### src/rtl/servo_pwm_gen.sv
// servo_pwm_gen
//   Hobby-servo PWM generator. Produces a fixed frame of PERIOD clock cycles
//   whose leading pulse lasts duty_applied cycles. The requested duty word is
//   sampled only at frame boundaries, clamped to [DUTY_MIN, DUTY_MAX] and,
//   while running, slew-limited to at most STEP cycles of change per frame.
//
// Ports
//   clk          : clock, all logic on the rising edge
//   rst          : asynchronous active-high reset
//   en           : run request (level); dropping it lets the current frame finish
//   duty[19:0]   : requested pulse width in cycles (unsigned)
//   pwm_out      : registered servo control line
//   period_tick  : registered one-cycle strobe in the first cycle of each frame
//   duty_applied : pulse width used for the current frame
//   active       : high while a frame is running (RUN or STOP)
module servo_pwm_gen #(
    parameter int unsigned PERIOD   = 1_000_000,
    parameter int unsigned DUTY_MIN = 25_000,
    parameter int unsigned DUTY_MAX = 125_000,
    parameter int unsigned STEP     = 1_000
) (
    input  logic        clk,
    input  logic        rst,
    input  logic        en,
    input  logic [19:0] duty,
    output logic        pwm_out,
    output logic        period_tick,
    output logic [19:0] duty_applied,
    output logic        active
);

    localparam logic [1:0] S_IDLE = 2'd0;
    localparam logic [1:0] S_RUN  = 2'd1;
    localparam logic [1:0] S_STOP = 2'd2;

    localparam logic [19:0]        CNT_LAST = 20'(PERIOD - 1);
    localparam logic [19:0]        MIN_W    = 20'(DUTY_MIN);
    localparam logic [19:0]        MAX_W    = 20'(DUTY_MAX);
    localparam logic [19:0]        STEP_W   = 20'(STEP);
    localparam logic signed [20:0] STEP_S   = 21'(STEP);
    localparam logic [19:0]        RST_DUTY = 20'((DUTY_MIN + DUTY_MAX) / 2);

    // Saturate the requested width into the legal servo range.
    function automatic logic [19:0] f_clamp(input logic [19:0] d);
        if (d < MIN_W)
            return MIN_W;
        else if (d > MAX_W)
            return MAX_W;
        else
            return d;
    endfunction

    // Move cur toward tgt by at most STEP. Both operands already lie inside
    // the clamp window, so a partial step can never leave it.
    function automatic logic [19:0] f_slew(input logic [19:0] cur, input logic [19:0] tgt);
        logic signed [20:0] diff;
        diff = signed'({1'b0, tgt}) - signed'({1'b0, cur});
        if (STEP == 0 || (diff <= STEP_S && diff >= -STEP_S))
            return tgt;
        else if (diff > 0)
            return cur + STEP_W;
        else
            return cur - STEP_W;
    endfunction

    logic [1:0]  r_state;
    logic [19:0] r_cnt;
    logic [19:0] r_duty;
    logic        r_pwm;
    logic        r_tick;

    logic [19:0] w_tgt;
    logic        w_wrap;
    logic [1:0]  w_state_nxt;
    logic [19:0] w_cnt_nxt;
    logic [19:0] w_duty_nxt;
    logic        w_tick_nxt;
    logic        w_pwm_nxt;

    assign w_tgt  = f_clamp(duty);
    assign w_wrap = (r_cnt == CNT_LAST);

    always_comb begin
        w_state_nxt = r_state;
        w_cnt_nxt   = r_cnt;
        w_duty_nxt  = r_duty;
        w_tick_nxt  = 1'b0;
        case (r_state)
            S_IDLE: begin
                if (en) begin
                    // Start: first frame uses the clamped target directly.
                    w_state_nxt = S_RUN;
                    w_cnt_nxt   = 20'd0;
                    w_duty_nxt  = w_tgt;
                    w_tick_nxt  = 1'b1;
                end
            end
            default: begin
                if (w_wrap) begin
                    w_cnt_nxt = 20'd0;
                    // A STOP that sees en again at the wrap behaves exactly
                    // like an uninterrupted RUN, so en toggles within a frame
                    // are invisible on the outputs.
                    if (r_state == S_RUN || en) begin
                        w_duty_nxt  = f_slew(r_duty, w_tgt);
                        w_tick_nxt  = 1'b1;
                        w_state_nxt = en ? S_RUN : S_STOP;
                    end else begin
                        w_state_nxt = S_IDLE;
                    end
                end else begin
                    w_cnt_nxt   = r_cnt + 20'd1;
                    w_state_nxt = en ? S_RUN : S_STOP;
                end
            end
        endcase
        // The output register is computed from the next counter/duty so that
        // pwm_out lines up with cnt in the same cycle.
        w_pwm_nxt = (w_state_nxt != S_IDLE) && (w_cnt_nxt < w_duty_nxt);
    end

    always_ff @(posedge clk or posedge rst) begin
        if (rst) begin
            r_state <= S_IDLE;
            r_cnt   <= 20'd0;
            r_duty  <= RST_DUTY;
            r_pwm   <= 1'b0;
            r_tick  <= 1'b0;
        end else begin
            r_state <= w_state_nxt;
            r_cnt   <= w_cnt_nxt;
            r_duty  <= w_duty_nxt;
            r_pwm   <= w_pwm_nxt;
            r_tick  <= w_tick_nxt;
        end
    end

    assign pwm_out      = r_pwm;
    assign period_tick  = r_tick;
    assign duty_applied = r_duty;
    assign active       = (r_state != S_IDLE);

endmodule

### config.mk
export PLATFORM = ihp-sg13g2
export DESIGN_NAME = servo_pwm_gen
export DESIGN_NICKNAME = d
export VERILOG_FILES = /design/src/rtl/servo_pwm_gen.sv
export SDC_FILE = /design/constraint.sdc
export NUM_CORES = 1
export LEC_CHECK = 0
export ABC_AREA = 1
export BUFFER_PORTS_ARGS = -buffer_cell sg13g2_buf_4
export CORE_ASPECT_RATIO = 1.4
export CORE_MARGIN = 24
export CORE_UTILIZATION = 28
export DETAILED_ROUTE_END_ITERATION = 6
export GPL_TIMING_DRIVEN = 0
export SLEW_MARGIN = 5
export SYNTH_ARGS = -nofsm -noshare
export SYNTH_HDL_FRONTEND = slang
export SYNTH_SLANG_ARGS = --single-unit
### constraint.sdc
create_clock -name clk -period 10.97 [get_ports clk]
set_input_delay 2.7425 -clock clk [delete_from_list [all_inputs] [get_ports clk]]
set_output_delay 2.7425 -clock clk [all_outputs]
set_load 0.05 [all_outputs]
==> impl_metrics.py <==
metrics = {
    "floorplan": {
        "tap_cells": 0,
        "rows": 52,
        "dieArea_sq_um": 48100,
        "die_w_um": 192,
        "ioPinCount": 46,
        "die_h_um": 250,
        "core_area_sq_um": 28300,
        "start_util_pct": 28.8,
    },
    "place": {
        "dp_cells": 825,
        "dpl-instance-area_sq_um": 8970,
        "gp_congestion": 0.520,
        "place_ws_ns": 3.51,
        "io_buffers": 45,
        "hpwl_mm": 16.8,
    },
    "synthesis": {
        "ys_top_cells_by_area": "dfrbpq_1 26%, nand2_1 14%, nor2_1 9.0%, inv_1 7.9%, nand3_1 5.4%",
        "synth.avg_cell_area_sq_um": 10.8,
        "synth_area_sq_um": 8160,
        "synth_top_area_share_pct": 26.4,
        "synth_cell_types": 31,
        "ys_warn_count": 1,
        "yosysSeqAreaShare_pct": 26.4,
        "ys_seq_elements": 44,
        "synth.largest_area_cell": "dfrbpq_1",
        "syn_inst": 759,
        "syn_nets": 782,
    },
    "drt": {
        "wl_metal3_mm": 7.37,
        "detail_route.first_pass.iterations": 4,
        "drt_iter0_drc": 321,
        "via_per_inst": 6.00,
        "ant_nets": 0,
        "finalWirelength_mm": 19.6,
        "vias": 5024,
        "wl_per_cell_um": 23.4,
        "remaining_drc_errors": 0,
        "wl_metal2_mm": 10.8,
        "wl_metal4_mm": 1.47,
    },
    "sta": {
        "max-slew-margin-rel_pct": 81.0,
        "fmax_mhz": 137,
        "worst_slack_ns": 3.69,
        "fin_worst_skew_ns": 0.00263,
        "drv_fanout": 0,
        "rsz0062_at_grt": "no",
        "tns_ns": 0,
        "whs_ns": 0.330,
        "tightest_slew_ns": 0.477,
        "maxSlewViolCount": 0,
        "finalHoldViolations": 0,
        "fin_crit_sh_pct": 66.4,
        "setup_viol": 0,
        "fin_crit_ns": 7.28,
    },
    "cts": {
        "clk_pin_slew_ns": 0.03,
        "root_buffer": "buf_8",
        "numClockSinks": 44,
        "h-tree-depth": 3,
        "insertion_delay_ns": 0.17,
        "cts_hold_buf": 0,
        "cts_resized": 0,
        "cts_tree": "done",
        "post-cts-setup-buffers": 0,
        "clock_path_buffers": 2,
        "cts_buffers": 9,
    },
    "worst_setup_path": {
        "crit_start": "duty[2]",
        "reg2reg_slack_ns": 6.95,
        "slowest_delay_ns": 0.20,
        "r2r-end": "pwm_out$_DFF_PP0_",
        "cp-start-kind": "input pin",
        "end_kind": "register",
        "crit_required_ns": 11.02,
        "crit_fanout": 8,
        "reg2regPathDepth": 40,
        "timing.rr.start": "duty_applied[5]$_DFF_PP1_",
        "slowest_stage": "nand2_2",
        "crit_top_cell": "nand2_2",
        "critPathKind": "input pin to register",
        "crit_end": "pwm_out$_DFF_PP0_",
        "worstPathArrival_ns": 7.34,
    },
    "power_and_ir_drop": {
        "switching_share_pct": 31.1,
        "powerDensity_nw_per_um2": 58.1,
        "p_clk_share_pct": 19.5,
        "p_int_mw": 0.367,
        "combPwrFrac_pct": 35.1,
        "power_frac_seq_pct": 45.4,
        "p_switching_mw": 0.166,
        "vdd_drop_max_mv": 1.50,
        "fin_total_pwr_mw": 0.535,
        "power_leakage_nw": 1220,
    },
    "global_route": {
        "antenna_found_initial": 0,
        "grtUsageTotal_pct": 5.55,
        "overflow": 0,
        "grt_pass1_vias": 4745,
        "grt_max_degree": 9,
        "grt_pass1_wl_mm": 30.4,
    },
    "layout": {
        "antennaDiodeCount": 0,
        "drive_gt1_share_pct": 14.4,
        "fin_util_pct": 32.5,
        "fin_nets": 859,
        "fin_cells": 838,
        "stdcell_area_sq_um": 9200,
        "syn_to_final_growth_pct": 12.7,
        "fillCellCount": 1972,
    },
    "worst_hold_path": {
        "hold_path.class": "register to register",
    },
    "job": {
        "maxCapViolCount": 0,
    },
    "status": {
        "status": "finished, final reports clean",
    },
}
==> state kept, by name, indices dropped and copies added, names as in the netlist <==
signal,count
duty_applied,20
r_cnt,20
r_state,2
period_tick,1
pwm_out,1
==> critical path, delay by kind of cell <==
family                 cells  cell delay, ns
AO/OA/AOI/OAI              3            0.22
XOR/XNOR                   1            0.19
buffers and inverters      7            0.93
AND/OR/NAND/NOR           39            3.27
==> cell usage after synthesis, drive strengths merged <==
master,count
dfrbpq,44
nand4,10
nor2,108
buf,18
xor2,6
nor2b,18
and2,3
a22oi,29
nand3,49
and4,1
nand2,191
xnor2,20
a221oi,5
nand2b,20
nor4,9
a21o,2
nand3b,1
a21oi,53
mux2,1
nor3,18
o21ai,28
inv,125
==> cells by family after synthesis <==
| family | count (synthesis) | share of synthesized area (%) |
|---|---|---|
| AND/OR/NAND/NOR | 428 | 43.6 |
| buffers and inverters | 143 | 10.8 |
| AO/OA/AOI/OAI | 117 | 14.4 |
| flip-flops | 44 | 26.4 |
| XOR/XNOR | 26 | 4.62 |
| multiplexers | 1 | 0.222 |
==> how the worst min path moves through the flow <==
stage / slack (ns) / start / endpoint / cells past startpoint
floorplan: 0.29 / r_cnt[5]$_DFF_PP0_ / r_cnt[5]$_DFF_PP0_ / 1
finish: 0.33 / r_cnt[2]$_DFF_PP0_ / r_cnt[2]$_DFF_PP0_ / 2
detailed placement: 0.32 / r_cnt[2]$_DFF_PP0_ / r_cnt[2]$_DFF_PP0_ / 2
CTS: 0.33 / r_cnt[2]$_DFF_PP0_ / r_cnt[2]$_DFF_PP0_ / 2
global placement: 0.32 / r_cnt[2]$_DFF_PP0_ / r_cnt[2]$_DFF_PP0_ / 2
global route: 0.36 / r_cnt[2]$_DFF_PP0_ / r_cnt[2]$_DFF_PP0_ / 2
==> routing by layer <==
metal | vias to the layer above | share of wire [%] | GRT usage, %
Metal5 | - | 0 | 0
Metal4 | 0 | 7.5 | 0.334
Metal2 | 2214 | 55 | 15.7
Metal1 | 2623 | - | -
Metal3 | 187 | 38 | 7.17
==> power by group through the flow <==
stage               logic [mW]  clock network, mW  registers (mW)
global route             0.210              0.112           0.245
detailed placement       0.187                  0           0.245
floorplan                0.134                  0           0.249
global placement         0.183                  0           0.245
CTS                      0.188              0.106           0.243
finish                   0.188              0.104           0.243
==> cell usage in the layout (no fill, tap or decap), types with 6 or more instances in the layout <==
cell type,instances
nand2_1,153
inv_1,123
nor2_1,101
nand3_1,49
a21oi_1,48
buf_4,48
dfrbpq_1,44
nand2_2,38
buf_1,29
a22oi_1,29
o21ai_1,28
nand2b_1,20
xnor2_1,20
nor3_1,18
nor2b_1,18
nand4_1,10
buf_8,10
nor4_1,8
nor2_2,7
buf_2,6
xor2_1,6
==> layout make-up <==
cell class                 count  area [sq um]  share of cell area (%)
sequential                    44          2160                    23.4
clock buffer                   9           212                    2.31
timing repair buffer          66           806                    8.75
multi-input combinational    572          5130                    55.7
buffer                        18           180                    1.95
inverter                     125           699                    7.59
clock inverter                 4          21.8                   0.237
(Power assumes the default switching activity.)
